The PDK used here is ASAP7 with modified .lib files: the timing, capacitance and power values were changed, while the .lef, .gds and wire RC files are unchanged. All results below are for the modified .lib, and differ from what the original PDK gives.

[src/rtl/wb_pkg.sv]
// Shared definitions for the Wishbone classic initiator: FSM encoding,
// full-word select constant and error causes.
package wb_pkg;

  typedef enum logic [1:0] {
    IDLE = 2'd0,
    BUS  = 2'd1,
    DONE = 2'd2
  } wb_state_e;

  localparam int unsigned WB_SEL_W = 4;
  localparam logic [WB_SEL_W-1:0] WB_SEL_ALL = '1;

  // Kept as a register in the master so a debug status register can expose it later.
  typedef enum logic [1:0] {
    ERR_NONE     = 2'd0,
    ERR_BUS      = 2'd1,
    ERR_TIMEOUT  = 2'd2,
    ERR_MISALIGN = 2'd3
  } wb_err_cause_e;

endpackage

[src/rtl/wb_timeout_counter.sv]
// Counts cycles spent waiting on the bus; flags the final allowed cycle.
// A TIMEOUT_CYCLES of 0 disables the timeout entirely.
module wb_timeout_counter #(
  parameter int unsigned TIMEOUT_CYCLES = 64
) (
  input  logic CLK_I,
  input  logic RST_I,
  input  logic clear,
  input  logic enable,
  output logic expired
);

  localparam bit          ENABLED = (TIMEOUT_CYCLES != 0);
  localparam int unsigned CNT_W   = (TIMEOUT_CYCLES > 2) ? $clog2(TIMEOUT_CYCLES) : 1;
  localparam logic [CNT_W-1:0] LAST = CNT_W'((TIMEOUT_CYCLES > 0) ? TIMEOUT_CYCLES - 1 : 0);

  logic [CNT_W-1:0] count;

  assign expired = ENABLED && enable && (count == LAST);

  // NOTE: sequential state uses non-blocking assignments so every flop samples pre-edge values.
  always_ff @(posedge CLK_I or negedge RST_I) begin
    if (!RST_I) begin
      count <= '0;
    end else if (clear) begin
      count <= '0;
    end else if (ENABLED && enable && !expired) begin
      count <= count + 1'b1;
    end
  end

endmodule

[src/rtl/wishbone_master.sv]
// Wishbone classic single-transfer initiator: turns one valid/ready CPU
// request into one CYC/STB cycle, with misalignment check and bus timeout.
module wishbone_master
  import wb_pkg::*;
#(
  parameter int unsigned ADDR_W         = 32,
  parameter int unsigned DATA_W         = 32,
  parameter int unsigned TIMEOUT_CYCLES = 64
) (
  input  logic                CLK_I,
  input  logic                RST_I,
  input  logic                req_valid,
  output logic                req_ready,
  input  logic                req_we,
  input  logic [ADDR_W-1:0]   req_addr,
  input  logic [DATA_W-1:0]   req_wdata,
  input  logic [DATA_W/8-1:0] req_sel,
  output logic                rsp_valid,
  output logic [DATA_W-1:0]   rsp_rdata,
  output logic                rsp_err,
  output logic                CYC_O,
  output logic                STB_O,
  output logic                WE_O,
  output logic [ADDR_W-1:0]   ADR_O,
  output logic [DATA_W-1:0]   DAT_O,
  output logic [DATA_W/8-1:0] SEL_O,
  input  logic [DATA_W-1:0]   DAT_I,
  input  logic                ACK_I,
  input  logic                ERR_I
);

  wb_state_e     state;
  wb_err_cause_e err_cause;
  logic          misaligned;
  logic          timed_out;
  logic          bus_end;

  // Only full-word accesses must be word aligned; narrower lane selects may sit anywhere.
  assign misaligned = (req_addr[1:0] != 2'b00) && (&req_sel);
  assign req_ready  = (state == IDLE);
  assign rsp_err    = (err_cause != ERR_NONE);
  assign bus_end    = (state == BUS) && (ACK_I || ERR_I || timed_out);

  wb_timeout_counter #(
    .TIMEOUT_CYCLES(TIMEOUT_CYCLES)
  ) u_timeout (
    .CLK_I  (CLK_I),
    .RST_I  (RST_I),
    .clear  ((state != BUS) || bus_end),
    .enable (state == BUS),
    .expired(timed_out)
  );

  // NOTE: every output flop is in the async reset so a reset mid-cycle drops CYC/STB without a clock.
  always_ff @(posedge CLK_I or negedge RST_I) begin
    if (!RST_I) begin
      state     <= IDLE;
      err_cause <= ERR_NONE;
      rsp_valid <= 1'b0;
      rsp_rdata <= '0;
      CYC_O     <= 1'b0;
      STB_O     <= 1'b0;
      WE_O      <= 1'b0;
      ADR_O     <= '0;
      DAT_O     <= '0;
      SEL_O     <= '0;
    end else begin
      case (state)
        IDLE: begin
          rsp_valid <= 1'b0;
          err_cause <= ERR_NONE;
          if (req_valid) begin
            if (misaligned) begin
              err_cause <= ERR_MISALIGN;
              rsp_valid <= 1'b1;
              state     <= DONE;
            end else begin
              CYC_O <= 1'b1;
              STB_O <= 1'b1;
              WE_O  <= req_we;
              ADR_O <= req_addr;
              DAT_O <= req_wdata;
              SEL_O <= req_sel;
              state <= BUS;
            end
          end
        end

        BUS: begin
          if (bus_end) begin
            if (ERR_I) begin
              err_cause <= ERR_BUS;
            end else if (ACK_I) begin
              err_cause <= ERR_NONE;
              if (!WE_O) begin
                rsp_rdata <= DAT_I;
              end
            end else begin
              err_cause <= ERR_TIMEOUT;
            end
            rsp_valid <= 1'b1;
            CYC_O     <= 1'b0;
            STB_O     <= 1'b0;
            WE_O      <= 1'b0;
            ADR_O     <= '0;
            DAT_O     <= '0;
            SEL_O     <= '0;
            state     <= DONE;
          end
        end

        DONE: begin
          rsp_valid <= 1'b0;
          err_cause <= ERR_NONE;
          state     <= IDLE;
        end

        default: begin
          state <= IDLE;
        end
      endcase
    end
  end

endmodule

[config.mk]
export PLATFORM = asap7
export DESIGN_NAME = wishbone_master
export DESIGN_NICKNAME = d
export VERILOG_FILES = /design/src/rtl/wb_pkg.sv /design/src/rtl/wb_timeout_counter.sv /design/src/rtl/wishbone_master.sv
export SDC_FILE = /design/constraint.sdc
export NUM_CORES = 1
export LEC_CHECK = 0
export BUFFER_PORTS_ARGS = -buffer_cell BUFx2_ASAP7_75t_R
export CAP_MARGIN = 30
export CORE_MARGIN = 1
export CORE_UTILIZATION = 45
export CORNER = WC
export DETAILED_ROUTE_END_ITERATION = 10
export HOLD_SLACK_MARGIN = 5.0
export PLACE_DENSITY = 0.79
export SYNTH_ARGS = -nofsm -noshare
export SYNTH_HDL_FRONTEND = slang
export SYNTH_SLANG_ARGS = --single-unit
export WC_NLDM_LIB_FILES = /design/modified/asap7sc7p5t_AO_RVT_SS_nldm_211120.lib /design/modified/asap7sc7p5t_INVBUF_RVT_SS_nldm_220122.lib /design/modified/asap7sc7p5t_OA_RVT_SS_nldm_211120.lib /design/modified/asap7sc7p5t_SIMPLE_RVT_SS_nldm_211120.lib /design/modified/asap7sc7p5t_SEQ_RVT_SS_nldm_220123.lib
[constraint.sdc]
# times in ps, capacitances in fF
create_clock -name CLK_I -period 324 [get_ports CLK_I]
set_clock_uncertainty 15 [all_clocks]
set_input_delay 0 -clock CLK_I [delete_from_list [all_inputs] [get_ports CLK_I]]
set_output_delay 0 -clock CLK_I [all_outputs]
set_load 2 [all_outputs]
[asap7_excerpts/config.mk]
# Some lines of asap7/config.mk
# A value set with ?= is a default, which the design's own settings replace.
export DONT_USE_CELLS          = *x1p*_ASAP7* *xp*_ASAP7*
export DONT_USE_CELLS          += SDF* ICG*
export IO_PLACER_H             ?= M4
export IO_PLACER_V             ?= M5
export MIN_ROUTING_LAYER       ?= M2
export MIN_CLK_ROUTING_LAYER   ?= M4
export MAX_ROUTING_LAYER       ?= M7
[asap7_excerpts/tech.lef]
# Some lines of asap7/lef/asap7_tech_1x_201209.lef
LAYER M1
  TYPE ROUTING ;
  DIRECTION VERTICAL ;
  PITCH 0.036 ;
  WIDTH 0.018 ;
END M1
LAYER M2
  TYPE ROUTING ;
  DIRECTION HORIZONTAL ;
  WIDTH 0.018 ;
  PITCH 0.045 0.036 ;
END M2
LAYER M3
  TYPE ROUTING ;
  DIRECTION VERTICAL ;
  PITCH 0.036 ;
  WIDTH 0.018 ;
END M3
LAYER M4
  TYPE ROUTING ;
  DIRECTION HORIZONTAL ;
  PITCH 0.048 ;
  WIDTH 0.024 ;
END M4
LAYER M5
  TYPE ROUTING ;
  DIRECTION VERTICAL ;
  PITCH 0.048 ;
  WIDTH 0.024 ;
END M5
LAYER M6
  TYPE ROUTING ;
  DIRECTION HORIZONTAL ;
  PITCH 0.064 ;
  WIDTH 0.032 ;
END M6
LAYER M7
  TYPE ROUTING ;
  DIRECTION VERTICAL ;
  PITCH 0.064 ;
  WIDTH 0.032 ;
  TYPE ROUTING ;
  DIRECTION VERTICAL ;
END M7
# Some lines of asap7/lef/asap7sc7p5t_28_R_1x_220121a.lef
SITE asap7sc7p5t
  CLASS CORE ;
  SIZE 0.054 BY 0.270 ;
END asap7sc7p5t
[asap7_excerpts/setRC.tcl]
# Some lines of asap7/setRC.tcl
# Resistance in kohm and capacitance in fF, per um of wire. Final timing uses extracted values instead.
set_layer_rc -layer M2 -resistance 4.62311E-02 -capacitance 1.84542E-01
set_layer_rc -layer M3 -resistance 3.63251E-02 -capacitance 1.53955E-01
set_layer_rc -layer M4 -resistance 2.03083E-02 -capacitance 1.89434E-01
set_layer_rc -layer M5 -resistance 1.93005E-02 -capacitance 1.71593E-01
set_layer_rc -layer M6 -resistance 1.18619E-02 -capacitance 1.76146E-01
set_layer_rc -layer M7 -resistance 1.25311E-02 -capacitance 1.47030E-01
set_wire_rc -signal -resistance 3.23151E-02 -capacitance 1.73323E-01
set_wire_rc -clock -resistance 5.13971E-02 -capacitance 1.44549E-01
[asap7_excerpts/modified/cells.lib]
/* modified .lib: these are not the original PDK's values */
/* An excerpt, not the whole library; the values are the modified ones that the flow read. Cells:
   for some kinds of gate, the type with the most total area after synthesis (run 1). Some cells of
   the worst setup path after layout (run 1) are included. Some of that path's arcs have their delay
   table, with only the index points near the path's slews and loads. Of an arc's conditions, only
   those that set its delay on the path are kept. The other tables are samples, cut to their first
   index points. Units and nominal conditions, the same in each file, are given once. Other cells,
   attributes and tables are omitted. */
/* /design/modified/asap7sc7p5t_AO_RVT_SS_nldm_211120.lib (modified) */
library (asap7sc7p5t_AO_RVT_SS_nldm_211120) {
  delay_model : table_lookup;
  capacitive_load_unit (1,ff);
  leakage_power_unit : "1pW";
  time_unit : "1ps";
  voltage_unit : "1V";
  nom_voltage : 0.63;
  lu_table_template (delay_template_7x7_x1) {
    variable_1 : input_net_transition;
    variable_2 : total_output_net_capacitance;
  }
  cell (AO21x1_ASAP7_75t_R) {
    area : 0.08748;
    leakage_power () {
      value : 3925.1;
    }
    pin (Y) {
      direction : output;
      function : "(A1 * A2) + (B)";
      max_capacitance : 46.08;
      timing () {
        related_pin : "B";
        timing_sense : positive_unate;
        timing_type : combinational;
        when : "(!A1 * A2)";
        cell_fall (delay_template_7x7_x1) {
          index_1 ("20, 40");
          index_2 ("0.72, 1.44");
          values ( \
            "21.2894, 24.1156", \
            "24.1605, 26.9882" \
          );
        }
      }
    }
    pin (A1) {
      direction : input;
      capacitance : 0.607117;
    }
    pin (A2) {
      direction : input;
      capacitance : 0.623337;
    }
    pin (B) {
      direction : input;
      capacitance : 0.624386;
    }
  }
}
/* /design/modified/asap7sc7p5t_INVBUF_RVT_SS_nldm_220122.lib (modified) */
library (asap7sc7p5t_INVBUF_RVT_SS_nldm_211120) {
  lu_table_template (delay_template_7x7_x1) {
    variable_1 : input_net_transition;
    variable_2 : total_output_net_capacitance;
  }
  power_lut_template (power_template_7x7_x1) {
    variable_1 : input_transition_time;
    variable_2 : total_output_net_capacitance;
  }
  cell (BUFx2_ASAP7_75t_R) {
    area : 0.0729;
    leakage_power () {
      value : 2527.11;
    }
    pin (Y) {
      direction : output;
      function : "A";
      max_capacitance : 92.16;
    }
    pin (A) {
      direction : input;
      capacitance : 0.5065;
    }
  }
  cell (BUFx6f_ASAP7_75t_R) {
    area : 0.1458;
    pin (Y) {
      direction : output;
      function : "A";
      max_capacitance : 184.32;
      timing () {
        related_pin : "A";
        timing_sense : positive_unate;
        timing_type : combinational;
        cell_rise (delay_template_7x7_x1) {
          index_1 ("40, 80");
          index_2 ("23.04, 46.08");
          values ( \
            "56.424, 81.6402", \
            "66.1443, 91.4129" \
          );
        }
      }
    }
    pin (A) {
      direction : input;
      capacitance : 1.11924;
    }
  }
  cell (INVx1_ASAP7_75t_R) {
    area : 0.04374;
    leakage_power () {
      value : 1230.45;
    }
    pin (Y) {
      direction : output;
      function : "!A";
      max_capacitance : 46.08;
      timing () {
        related_pin : "A";
        timing_sense : negative_unate;
        timing_type : combinational;
        cell_rise (delay_template_7x7_x1) {
          index_1 ("40, 80");
          index_2 ("0.72, 1.44, 2.88");
          values ( \
            "20.7727, 27.631, 38.013", \
            "27.5318, 37.0815, 51.4217" \
          );
        }
      }
      internal_power () {
        related_pin : "A";
        rise_power (power_template_7x7_x1) {
          index_1 ("5, 10, 20");
          index_2 ("0.72, 1.44, 2.88");
          values ( \
            "0.0517743, 0.0525736, 0.0531418", \
            "0.0502943, 0.0514335, 0.0521033", \
            "0.0485984, 0.0493861, 0.0502254" \
          );
        }
      }
    }
    pin (A) {
      direction : input;
      capacitance : 0.758183;
    }
  }
}
/* /design/modified/asap7sc7p5t_OA_RVT_SS_nldm_211120.lib (modified) */
library (asap7sc7p5t_OA_RVT_SS_nldm_211120) {
  lu_table_template (delay_template_7x7_x1) {
    variable_1 : input_net_transition;
    variable_2 : total_output_net_capacitance;
  }
  power_lut_template (power_template_7x7_x1) {
    variable_1 : input_transition_time;
    variable_2 : total_output_net_capacitance;
  }
  cell (OAI21x1_ASAP7_75t_R) {
    area : 0.11664;
    leakage_power () {
      value : 4868.49;
    }
    pin (Y) {
      direction : output;
      function : "(!A1 * !A2) + (!B)";
      max_capacitance : 46.08;
      timing () {
        related_pin : "A1";
        timing_sense : negative_unate;
        timing_type : combinational;
        cell_rise (delay_template_7x7_x1) {
          index_1 ("5, 10, 20");
          index_2 ("0.72, 1.44");
          values ( \
            "9.97399, 13.0603", \
            "10.9051, 13.9768", \
            "12.9019, 15.9813" \
          );
        }
      }
      internal_power () {
        related_pin : "B";
        when : "(!A1 * A2)";
        rise_power (power_template_7x7_x1) {
          index_1 ("5, 10");
          index_2 ("0.72, 1.44");
          values ( \
            "0.244694, 0.247756", \
            "0.240345, 0.2434" \
          );
        }
      }
    }
    pin (A1) {
      direction : input;
      capacitance : 0.976828;
    }
    pin (A2) {
      direction : input;
      capacitance : 0.830649;
    }
    pin (B) {
      direction : input;
      capacitance : 1.10918;
    }
  }
}
/* /design/modified/asap7sc7p5t_SIMPLE_RVT_SS_nldm_211120.lib (modified) */
library (asap7sc7p5t_SIMPLE_RVT_SS_nldm_211120) {
  lu_table_template (delay_template_7x7_x1) {
    variable_1 : input_net_transition;
    variable_2 : total_output_net_capacitance;
  }
  cell (AND3x1_ASAP7_75t_R) {
    area : 0.08748;
    leakage_power () {
      value : 2668.81;
    }
    pin (Y) {
      direction : output;
      function : "(A * B * C)";
      max_capacitance : 46.08;
    }
    pin (A) {
      direction : input;
      capacitance : 0.559641;
    }
    pin (B) {
      direction : input;
      capacitance : 0.521356;
    }
    pin (C) {
      direction : input;
      capacitance : 0.52055;
    }
  }
  cell (AND5x1_ASAP7_75t_R) {
    area : 0.11664;
    pin (Y) {
      direction : output;
      function : "(A * B * C * D * E)";
      max_capacitance : 368.64;
      timing () {
        related_pin : "C";
        timing_sense : positive_unate;
        timing_type : combinational;
        cell_rise (delay_template_7x7_x1) {
          index_1 ("20, 40, 80");
          index_2 ("5.76, 11.52, 23.04");
          values ( \
            "72.4336, 101.895, 159.554", \
            "75.4917, 104.95, 162.606", \
            "81.2362, 110.696, 168.374" \
          );
        }
      }
    }
    pin (A) {
      direction : input;
      capacitance : 0.490644;
    }
    pin (B) {
      direction : input;
      capacitance : 0.441748;
    }
    pin (C) {
      direction : input;
      capacitance : 0.440397;
    }
    pin (D) {
      direction : input;
      capacitance : 0.440103;
    }
    pin (E) {
      direction : input;
      capacitance : 0.478884;
    }
  }
  cell (NAND2x1_ASAP7_75t_R) {
    area : 0.08748;
    leakage_power () {
      value : 2202.98;
    }
    pin (Y) {
      direction : output;
      function : "(!A) + (!B)";
      max_capacitance : 46.08;
      timing () {
        related_pin : "A";
        timing_sense : negative_unate;
        timing_type : combinational;
        cell_rise (delay_template_7x7_x1) {
          index_1 ("5, 10");
          index_2 ("0.72, 1.44, 2.88");
          values ( \
            "8.7558, 11.5321, 16.9678", \
            "9.71755, 12.5177, 17.976" \
          );
        }
      }
    }
    pin (A) {
      direction : input;
      capacitance : 0.980393;
    }
    pin (B) {
      direction : input;
      capacitance : 0.979911;
    }
  }
  cell (NOR2x1_ASAP7_75t_R) {
    area : 0.08748;
    leakage_power () {
      value : 2934.99;
    }
    pin (Y) {
      direction : output;
      function : "(!A * !B)";
      max_capacitance : 46.08;
      timing () {
        related_pin : "B";
        timing_sense : negative_unate;
        timing_type : combinational;
        cell_fall (delay_template_7x7_x1) {
          index_1 ("40, 80, 160");
          index_2 ("1.44, 2.88");
          values ( \
            "17.2871, 22.7329", \
            "23.5979, 31.0711", \
            "32.4498, 42.981" \
          );
        }
      }
    }
    pin (A) {
      direction : input;
      capacitance : 1.32569;
    }
    pin (B) {
      direction : input;
      capacitance : 1.34747;
    }
  }
  cell (OR3x1_ASAP7_75t_R) {
    area : 0.08748;
    leakage_power () {
      value : 3112.51;
    }
    pin (Y) {
      direction : output;
      function : "(A) + (B) + (C)";
      max_capacitance : 46.08;
      timing () {
        related_pin : "A";
        timing_sense : positive_unate;
        timing_type : combinational;
        cell_rise (delay_template_7x7_x1) {
          index_1 ("5, 10");
          index_2 ("0.72, 1.44");
          values ( \
            "15.9782, 20.026", \
            "17.4267, 21.4944" \
          );
        }
      }
    }
    pin (A) {
      direction : input;
      capacitance : 0.527212;
    }
    pin (B) {
      direction : input;
      capacitance : 0.490467;
    }
    pin (C) {
      direction : input;
      capacitance : 0.490967;
    }
  }
  cell (TIEHIx1_ASAP7_75t_R) {
    area : 0.04374;
    leakage_power () {
      value : 2.24575;
    }
    pin (H) {
      direction : output;
      function : "1";
    }
  }
  cell (XOR2x2_ASAP7_75t_R) {
    area : 0.16038;
    leakage_power () {
      value : 6385.57;
    }
    pin (Y) {
      direction : output;
      function : "(A * !B) + (!A * B)";
      max_capacitance : 92.16;
      timing () {
        related_pin : "A";
        timing_sense : positive_unate;
        timing_type : combinational;
        when : "!B";
        cell_rise (delay_template_7x7_x1) {
          index_1 ("5, 10");
          index_2 ("1.44, 2.88, 5.76");
          values ( \
            "24.6214, 29.1723, 37.0134", \
            "25.7071, 30.2482, 38.0838" \
          );
        }
      }
    }
    pin (A) {
      direction : input;
      capacitance : 0.999761;
    }
    pin (B) {
      direction : input;
      capacitance : 1.06336;
    }
  }
}
/* /design/modified/asap7sc7p5t_SEQ_RVT_SS_nldm_220123.lib (modified) */
library (asap7sc7p5t_SEQ_RVT_SS_nldm_220123) {
  lu_table_template (delay_template_7x7) {
    variable_1 : input_net_transition;
    variable_2 : total_output_net_capacitance;
  }
  power_lut_template (passive_power_template_7x1) {
    variable_1 : input_transition_time;
  }
  cell (DFFASRHQNx1_ASAP7_75t_R) {
    area : 0.37908;
    leakage_power () {
      value : 6407.02;
    }
    pin (QN) {
      direction : output;
      function : "IQN";
      max_capacitance : 46.08;
      timing () {
        related_pin : "CLK";
        timing_sense : non_unate;
        timing_type : rising_edge;
        cell_fall (delay_template_7x7) {
          index_1 ("10, 20, 40, 80");
          index_2 ("2.88, 5.76, 11.52");
          values ( \
            "59.22, 70.7202, 89.0333", \
            "61.2825, 72.7877, 91.0896", \
            "65.1543, 76.6517, 94.9732", \
            "71.344, 82.8531, 101.177" \
          );
        }
      }
    }
    pin (CLK) {
      direction : input;
      capacitance : 0.429642;
      internal_power () {
        when : "(!D * !RESETN * !SETN * !QN)";
        rise_power (passive_power_template_7x1) {
          index_1 ("5, 10");
          values ( \
            "0.120993, 0.120097" \
          );
        }
      }
    }
    pin (D) {
      direction : input;
      capacitance : 0.522533;
    }
    pin (RESETN) {
      direction : input;
      capacitance : 0.696985;
    }
    pin (SETN) {
      direction : input;
      capacitance : 1.01615;
    }
    ff (IQN,IQNN) {
      clear : "!SETN";
      clocked_on : "CLK";
      next_state : "!D";
      preset : "!RESETN";
    }
  }
}
# results with the modified .lib
## Cells and area after synthesis (run 1), for the excerpt's cell types

Instances and area:

| library cell | number | area (um^2) |
|---|---|---|
| DFFASRHQNx1 | 113 | 42.836 |
| OAI21x1 | 71 | 8.281 |
| INVx1 | 178 | 7.786 |
| OR3x1 | 70 | 6.124 |
| NOR2x1 | 33 | 2.887 |
| AO21x1 | 32 | 2.799 |
| BUFx2 | 20 | 1.458 |
| NAND2x1 | 8 | 0.700 |
| AND3x1 | 5 | 0.437 |
| XOR2x2 | 1 | 0.160 |
| BUFx6f | 1 | 0.146 |
| AND5x1 | 1 | 0.117 |
| TIEHIx1 | 1 | 0.044 |
| other types (14) | 38 | 4.199 |
| total | 572 | 77.974 |

## Worst setup path after layout (run 1), arc by arc

Loads are pin plus wire capacitance. Wire resistance can move a delay away from a plain table lookup.

| launch | value |
|---|---|
| path kind | reg-to-reg |
| clock arrival at the launching flip-flop | 121.2 ps |

Arc by arc:

| library cell | arc | transitions | wire delay to the input (ps) | input slew (ps) | fanout | output load (fF) | cell delay (ps) |
|---|---|---|---|---|---|---|---|
| DFFASRHQNx1 | CLK -> QN | rise -> fall | 0.0 | 21.0 | 6 | 5.78 | 72.8 |
| INVx1 | A -> Y | fall -> rise | 0.1 | 49.8 | 5 | 2.76 | 40.3 |
| AND5x1 | C -> Y | rise -> rise | 0.1 | 52.3 | 3 | 2.79 | 61.9 |
| BUFx6f | A -> Y | rise -> rise | 0.4 | 42.1 | 29 | 32.92 | 60.1 |
| NOR2x1 | B -> Y | rise -> fall | 13.8 | 102.6 | 1 | 1.57 | 26.8 |
| AO21x1 | B -> Y | fall -> fall | 0.3 | 27.3 | 1 | 0.90 | 23.0 |

| end of the path | value |
|---|---|
| arrival time | 421.1 ps |
| required time | 421.9 ps |
| setup slack | 0.8 ps |

# results with the modified .lib
==> metrics, run 1 <==
M3 wire length 1.45 mm; # nets final roughly 1,400; chip width roughly 15 um; Wirelength per Cell 1.88 um; Synth Warn # 1; type of element launching the critical path register; net switching component of the power around 730 uW; worst r2r dst rsp_rdata[11]; cells after synthesis ~570; filler instances a little under 600; routed vias/inst ~5.9; clock network fraction of total power around a fifth; max-slew violation total from the final report 0; arrival time at the worst endpoint roughly 420 ps; clock buffer count from CTS 17; sequential area share after synthesis roughly 55%; Hold WC Path Type input pin to register; M2 wire length 803 um; setup violators final 0; switching power share of the total between 40% and 50%; IR Drop Worst-Case VDD approximately 0.0053 V; Worst Hold Depth 7; share of power burned in combinational logic between 50% and 60%; TritonCTS clock tree built; top fanout value on the critical path 29; total via count in the routed design ~8,600; R2R cell count 5; count of antenna-violating nets left after detailed routing 0; most instantiated flip-flop cell in the synthesis netlist DFFASRHQNx1; synthesis-stage register bit count approximately 110; internal cell power approximately 840 uW; DIE AREA 230 um2; pin count of the biggest net entering global routing between 40 and 50; Cell Rows 48; buffer type at the clock tree root BUFx4; most frequent standard cell in the layout excluding fill and tap cells BUFx2; worst max-slew margin expressed relative to the limit 50.2%; setup_tns 0 ps; Iter 0 DRT Violations around 190; critical path data required time 422 ps; power per cell area 11,500 nW/um2; number of DRC violations after detailed routing 0; final hold violations 18; post-route core utilization about four fifths; synth-to-layout area growth 75.8%; wire length of the first global-routing pass roughly 3.3 mm; number of detailed-routing iterations run before antenna repair 4; clock-pin slew of the registers on the worst-case setup and hold paths about 21 ps; leakage power summed over all cells 2.28 uW; remaining global-route overflow 0; type of element capturing the critical path register; unique cell type count in the Yosys netlist 27; cell area after synthesis 78.0 um2; critical path class register to register; Die H roughly 15 um; number of antenna cells inserted 0; post-route clock period utilization 99.7%; io pins roughly 210; endpoint of the worst hold path ADR_O[4]; TritonCTS sink count about 110; routed wl M4 about 330 um; fraction of power consumed by sequential logic 28.2%; worst slack at placement between 15 and 20 ps; vias in the first global route a little under 7,000; FF-to-FF Start state[0]; standard cell core area between 150 and 200 um2; H-tree levels 4; flop2flop setup slack between 0.8 and 0.9 ps; Skew-Pair Late Insertion Delay roughly 120 ps; placer congestion estimate roughly 0.56; outcome complete, but fails checks; slew at the pin closest to its max-slew limit ~160 ps; initial standard-cell utilization of the core 45.9%; final wirelength approximately 2.7 mm; violations in the final reports hold timing; upper clock frequency limit roughly 3100 MHz; post-route setup slack approximately 0.84 ps; fraction of final layout cells with drive strength greater than 1 a little over half; Worst Min Path Start req_addr[4]; shortest clock period the worst path allows after layout between 300 and 400 ps; largest buffer count on any clock path 2; share of flip-flops with an asynchronous set or reset 100%; combined global-route utilization of all metal layers approximately 11%; Post-Route Hold Slack -13.0 ps; DP Wirelength between 1 and 1.5 mm; average cell area after synthesis around 0.14 um2; total of buffers placed on input and output ports between 200 and 250; number of max-capacitance violations reported 0; commonest non-fill, non-tap cells in the layout 664 x BUFx2, 178 x INVx1, 113 x DFFASRHQNx1, 113 x TIEHIx1, 71 x OAI21x1
[kinds of logic (layout without fill, tap and decap cells)]
group	count (synthesis)	in the layout	synth area share, %
compound gates	116	116	16.3
buf+inv	213	883	14.0
other cells	1	113	0.0561
xor+xnor	1	1	0.206
flops	113	113	54.9
simple gates	128	128	14.5
[worst max-delay path, stage by stage (launching register included)]
cell,delay (ps)
DFFASRHQNx1,73
INVx1,40
AND5x1,62
BUFx6f,60
NOR2x1,27
AO21x1,23
[power groups by stage]
| stage | Clock (uW) | Combinational (uW) | Sequential, uW |
|---|---|---|---|
| final | 319 | 809 | 442 |
| after global routing | 332 | 844 | 448 |
| after CTS | 319 | 738 | 433 |
| after detailed placement | 0 | 697 | 434 |
| after global placement | 0 | 687 | 433 |
| after floorplan | 0 | 487 | 415 |
[registers in the layout, summed over array words and instances (netlist names)]
signal	count
err_cause	2
SEL_O	4
DAT_O	32
state	2
u_timeout.count	6
STB_O	1
rsp_rdata	32
rsp_valid	1
WE_O	1
ADR_O	32
[cells in the mapped netlist (2+ instances only)]
cell type / n / share of area [%]
OAI21x1: 71 / 11
AND3x1: 5 / 0.56
OA21x2: 3 / 0.39
BUFx4f: 3 / 0.45
AND2x2: 4 / 0.45
AO221x1: 2 / 0.37
AO21x1: 32 / 3.6
NAND2x1: 8 / 0.90
OR2x2: 3 / 0.34
BUFx3: 9 / 1.0
DFFASRHQNx1: 113 / 55
OR3x1: 70 / 7.9
AOI22x1: 4 / 0.75
BUFx2: 20 / 1.9
AND4x1: 3 / 0.39
INVx1: 178 / 10
AOI21x1: 2 / 0.30
NOR2x1: 33 / 3.7
[routing by layer]
metal  global-route usage [%]  vias up  part of all wire, %
M1                          -     3154                    -
M6                          0        0                    0
M2                       22.9     4512                   30
M7                          0        -                    0
M3                       23.0      814                   53
M5                       3.75        0                  4.9
M4                       4.85      143                   12
[area by class of cell]
cell class,instances,area (um2),area share [%]
Inverter,178,7.79,5.68
Tap cell,96,2.80,2.04
Clock inverter,7,0.408,0.298
Multi-Input combinational cell,245,24.2,17.7
Clock buffer,23,4.11,3.00
Timing Repair Buffer,675,50.0,36.5
Sequential cell,113,42.8,31.2
Tie cell,113,4.94,3.60
[worst max-delay path by stage]
stage,startpoint,end,slack [ps],depth (start not counted)
CTS,u_timeout.count[3],ADR_O[27],11,6
global placement,state[0],rsp_rdata[8],26,5
floorplan,state[0],ADR_O[10],3,8
finish,state[0],rsp_rdata[11],0.8,5
detailed placement,state[0],rsp_rdata[7],18,5
global route,state[0],rsp_rdata[11],-3,5
[metrics by stage]
| stage | hold WS, ps | total power, uW | cells | instance area [um2] |
|---|---|---|---|---|
| global placement | 16.6 | 1120 | 976 | 100 |
| floorplan | -30.8 | 902 | 684 | 82.9 |
| finish | -13.0 | 1570 | 1450 | 137 |
| global route | -15.2 | 1620 | 1450 | 137 |
| CTS | -93.2 | 1490 | 1208 | 119 |
| detailed placement | 16.9 | 1130 | 976 | 100 |
[timing repair]
item	in CTS	in global routing
hold buffers	202	242
hold endpoints to repair	226	108
setup buffers	0	0
Note: power is estimated with default switching activity, not from simulation.
==> run 2, diff against run 1 <==
Settings changed: BUFFER_PORTS_ARGS -buffer_cell BUFx2_ASAP7_75t_R to -buffer_cell BUFx3_ASAP7_75t_R.
Clock period 324 ps to 287 ps, I/O delays scaled along.
# results with the modified .lib
==> run 2 against run 1 <==
The run ends with hold timing, setup timing unresolved; count of clock-buffer cells in the layout shrank 3; worst setup slack worse by 20 ps; register-to-register slack lost 20 ps; clock power is 12% higher; sequential power up 14%.
==> metrics, run 2 (synthesized netlist as in run 1, its figures left out) <==
clock buffer count from CTS 17; Worst path most repeated cell BUFx6f; synth-to-layout area growth 86.7%; slew at the pin closest to its max-slew limit around 150 ps; upper clock frequency limit approximately 3300 MHz; standard cell core area around 170 um2; Worst path max stage delay approximately 56 ps; clock network fraction of total power a little under a fifth; vias in the first global route between 7,000 and 8,000; type of element capturing the critical path register; post-route setup slack -19.0 ps; filler instances 553; commonest non-fill, non-tap cells in the layout 468 x BUFx2, 218 x BUFx3, 176 x INVx1; combined global-route utilization of all metal layers 12.0%; grt M2 use a little under a quarter; top fanout value on the critical path 20; wire length of the first global-routing pass 3.48 mm; Post-Route Hold Slack -14.5 ps; TritonCTS clock tree built; arrival time at the worst endpoint 393 ps; Hold WC Path Type input pin to register; leakage power summed over all cells around 2.6 uW; number of detailed-routing iterations run before antenna repair 4; critical path buffer and inverter count 2; total of buffers placed on input and output ports between 200 and 250; DP Wirelength ~1.4 mm; GR Layer Usage M4 between 6 and 7%; ordered list of cells on the worst path BUFx6f > AND4x1 > AO221x2 > AOI21x1 > BUFx6f > OAI21x1; Die H 15.2 um; buffer type at the clock tree root BUFx4; number of antenna cells inserted 0; power consumption around 1900 uW; placed cell area approximately 110 um2; unrepaired setup endpoints after global routing true; io pins ~210; Cell Rows 48; switching power share of the total between 40 and 50%; category of cells accounting for the largest share of critical-path delay compound AO/OA/AOI/OAI gates; placer congestion estimate ~0.6; Top Registers ADR_O x32, DAT_O x32, rsp_rdata x32; largest buffer count on any clock path 2; total area of multi-input combinational cells 24.4 um2; share of power burned in combinational logic between 50% and 60%; Skew-Pair Late Insertion Delay about 120 ps; worst slack at placement about 11 ps; final wirelength ~3.1 mm; flop2flop setup slack -19 ps; fraction of final layout cells with drive strength greater than 1 a little over half; type of element launching the critical path register; DIE AREA about 230 um2; setup_tns -1180 ps; count of antenna-violating nets left after detailed routing 0; shortest clock period the worst path allows after layout 306 ps; final hold violations 8; Sequential Area roughly 43 um2; internal cell power around 1000 uW; Wirelength per Cell 2.09 um; power per cell area approximately 13,000 nW/um2; number of DRC violations after detailed routing 0; net switching component of the power 878 uW; outcome complete, but fails checks; GRT busiest layer M3; initial standard-cell utilization of the core a little under half; number of max-capacitance violations reported 0; chip width ~15 um; H-tree levels 4; worst max-slew margin expressed relative to the limit between 50% and 60%; pin count of the biggest net entering global routing 45; clock-pin slew of the registers on the worst-case setup and hold paths 22 ps; # nets final 1,487; critical path class register to register; most frequent standard cell in the layout excluding fill and tap cells BUFx2; TritonCTS sink count ~110; violations in the final reports hold timing, setup timing; fraction of power consumed by sequential logic approximately a quarter; IR Drop Worst-Case VDD approximately 0.0056 V; remaining global-route overflow 0; GR M3 Demand/Resource between 20% and 30%; slowest cell on the critical path DFFASRHQNx1; Iter 0 DRT Violations about 180; max-slew violation total from the final report 0; total via count in the routed design slightly above 9,000; setup violators final slightly above 100; Design Area, Final roughly 150 um2; routed vias/inst between 6 and 7; post-route clock period utilization 107%; critical path data required time about 370 ps
## run 2: cell count changes in the layout (fill, tap and decap cells not counted)
cell     change
AND2x4       +1
AND2x2       -1
AND5x1       -1
AND5x2       +1
BUFx6f       +7
INVx3        +2
BUFx4f       +2
INVx2        +5
INVx1        -2
BUFx2      -196
BUFx12f     +10
BUFx3      +217
BUFx5        -3
BUFx8        -2
## run 2: per-layer routing
layer	routed length, um	share of wire [%]
M7	0	0
M6	0	0
M5	130	4.2
M4	432	14
M3	1690	54
M2	857	28
## run 2: final cells by class
class / count / share of cell area [%]
inverters: 178 / 5.37
flip-flops and latches: 113 / 29.4
multi-input cells: 245 / 16.8
repair buffers: 713 / 40.1
tie cells: 113 / 3.40
clock inverters: 12 / 0.501
well taps: 96 / 1.92
clock buffers: 20 / 2.53
## run 2: power by group through the flow
stage               Clock, uW  Combinational (uW)  Sequential [uW]
floorplan                   0                 557              469
global placement            0                 866              487
detailed placement          0                 877              489
finish                    356                1040              503
global route              370                1080              509
CTS                       352                 935              487
## run 2: repair_timing
action	CTS	global route
hold endpoints to repair	226	113
gates cloned	1	1
setup buffers	4	1
pin swaps	5	6
hold buffers	207	249
setup endpoints to repair	1	106
## run 2: worst reg2reg max path: cells and delay by family, from the launching register on
kind / cells / stage delay [ps]
AO/OA/AOI/OAI: 3 / 102
flip-flops: 1 / 56
AND/OR/NAND/NOR: 1 / 33
buffers and inverters: 2 / 78
## run 2: final timing paths
kind                             end    startpoint  cells after the start
setup / recovery           DAT_O[20]      state[0]                      6
hold / removal              DAT_O[5]  req_wdata[5]                      7
setup reg to reg           DAT_O[20]      state[0]                      6
hold reg to reg             DAT_O[2]      DAT_O[2]                      1
max in group asynchronous  DAT_O[16]         RST_I                      8
min in group asynchronous  ADR_O[18]         RST_I                      7
## run 2: metrics by stage
stage / instances / utilization, %
CTS: 1239 / 74.2
global placement: 995 / 61.9
floorplan: 684 / -
detailed placement: 995 / 61.9
finish: 1490 / 85.6
global route: 1490 / 85.6
==> run 3, diff against run 2 <==
Settings changed: PLACE_DENSITY 0.79 to default, PLACE_DENSITY_LB_ADDON from default to 0.1, SKIP_CTS_REPAIR_TIMING from default to 1.
# results with the modified .lib
==> run 3 against run 2 <==
The flow still finishes with violations (hold timing, setup timing); design area decreased by 14%; register-to-register slack improved by 6 ps; routed wire length decreased by 37%; critical path type unchanged; critical endpoint is now DAT_O[11]; largest cell class is now registers; largest power group unchanged.
==> metrics, run 3 (synthesized netlist as in run 1, its figures left out) <==
fraction of power consumed by sequential logic roughly 27%; upper clock frequency limit 3330 MHz; Hold WC Path Type input pin to register; max-slew violation total from the final report 0; TritonCTS clock tree built; Worst path max stage delay about 56 ps; arrival time at the worst endpoint just under 400 ps; total via count in the routed design roughly 6,900; grt M2 use roughly a fifth; leakage power summed over all cells 2.22 uW; # nets final 1,231; number of max-capacitance violations reported 0; worst max-slew margin expressed relative to the limit about 55%; final wirelength around 2.0 mm; slowest cell on the critical path DFFASRHQNx1; number of antenna cells inserted 0; Worst Min Path Start req_wdata[5]; filler instances 860; top fanout value on the critical path 26; switching power share of the total 43.5%; DIE AREA between 200 and 250 um2; standard cell core area 170 um2; Iter 0 DRT Violations ~240; power consumption roughly 1800 uW; critical path data required time between 300 and 400 ps; most frequent standard cell in the layout excluding fill and tap cells BUFx2; total of buffers placed on input and output ports approximately 210; type of element launching the critical path register; share of power burned in combinational logic roughly 52%; number of non-filler instances in the completed layout between 1,000 and 1,500; wire length of the first global-routing pass roughly 2.8 mm; GR M3 Demand/Resource between 10% and 20%; power per cell area 14,100 nW/um2; ordered list of cells on the worst path BUFx6f > INVx2 > BUFx3 > AND4x1 > AOI21x1 > BUFx10 > OAI21x1; net switching component of the power 774 uW; shortest clock period the worst path allows after layout 300 ps; worst setup path start state[0]; DP Wirelength about 1.4 mm; Skew-Pair Late Insertion Delay around 120 ps; flop2flop setup slack -13 ps; largest buffer count on any clock path 2; fraction of final layout cells with drive strength greater than 1 44.1%; number of detailed-routing iterations run before antenna repair 4; H-tree levels 4; GR Layer Usage M4 4.43%; combined global-route utilization of all metal layers about a tenth; unrepaired setup endpoints after global routing true; critical path class register to register; type of element capturing the critical path register; number of DRC violations after detailed routing 0; Top Registers ADR_O x32, DAT_O x32, rsp_rdata x32; outcome complete, but fails checks; Wirelength per Cell 1.59 um; Post-Route Hold Slack -93.1 ps; initial standard-cell utilization of the core a little under half; Cell Rows 48; Placed Cells approximately 1,000; clock network fraction of total power 20.4%; critical path buffer and inverter count 4; Die H between 15 and 20 um; remaining global-route overflow 0; clock-pin slew of the registers on the worst-case setup and hold paths between 20 and 25 ps; io pins approximately 210; TritonCTS sink count ~110; FF-to-FF Start state[0]; post-route clock period utilization 105%; clock buffer count from CTS 17; pin count of the biggest net entering global routing 48; count of antenna-violating nets left after detailed routing 0; post-route setup slack -13.1 ps; buffer type at the clock tree root BUFx4; internal cell power ~1000 uW; vias in the first global route 5,943; slew at the pin closest to its max-slew limit between 100 and 150 ps; routed vias/inst around 5.6; violations in the final reports hold timing, setup timing; final hold violations roughly 210; GRT busiest layer M2; chip width 15.2 um; category of cells accounting for the largest share of critical-path delay buffers and inverters; commonest non-fill, non-tap cells in the layout 220 x BUFx2, 216 x BUFx3, 177 x INVx1; placer congestion estimate 0.560; synth-to-layout area growth 61.1%; setup violators final around 110; IR Drop Worst-Case VDD ~0.0045 V
==> run 3: cell types whose count changed in the layout (fill, tap and decap cells not counted), sizes merged <==
cell | before | now
INV | 190 | 184
BUF | 733 | 481
==> run 3: per-stage QoR <==
stage                     area, um2  TNS [ps]  utilization, %  setup slack, ps
after floorplan                83.8      -779               -            -26.6
after global placement          105         0            61.7             15.1
after detailed placement        105         0            61.7             10.7
after CTS                       110     -24.9            64.4            -24.9
after global routing            126     -1329            73.9            -18.1
final                           126      -563            73.9            -13.1
==> run 3: layout make-up <==
type | instances | area (um2) | area share, %
Clock buffer | 24 | 4.29 | 3.41
Tie cell | 113 | 4.94 | 3.93
Sequential cell | 113 | 42.8 | 34.1
Clock inverter | 6 | 0.365 | 0.290
Inverter | 178 | 7.80 | 6.21
Timing Repair Buffer | 457 | 38.3 | 30.5
Multi-Input combinational cell | 245 | 24.3 | 19.3
Tap cell | 96 | 2.80 | 2.23
==> run 3: power by group through the flow <==
stage	Sequential [uW]	Clock (uW)	Combinational (uW)
floorplan	469	0	557
global placement	485	0	862
detailed placement	489	0	875
CTS	487	366	877
global route	498	379	978
finish	486	362	929
==> run 3: worst reg2reg max path, stage by stage (launching register included) <==
cell and delay, ps:
DFFASRHQNx1 56, BUFx6f 32, INVx2 12, BUFx3 27, AND4x1 42, AOI21x1 19
BUFx10 49, OAI21x1 28
==> run 3: path summary, 6_finish.rpt <==
path	to	cells after the start
worst max-delay path	DAT_O[11]	7
worst min-delay path	DAT_O[5]	4
worst max register to register	DAT_O[11]	7
worst min register to register	DAT_O[2]	1
max in group asynchronous	ADR_O[22]	4
min in group asynchronous	rsp_rdata[19]	3
==> run 3: routing by layer <==
metal	share of wire, %	wire length (um)
M4	12	225
M2	34	656
M6	0	0
M3	50	969
M5	5.1	100
M7	0	0
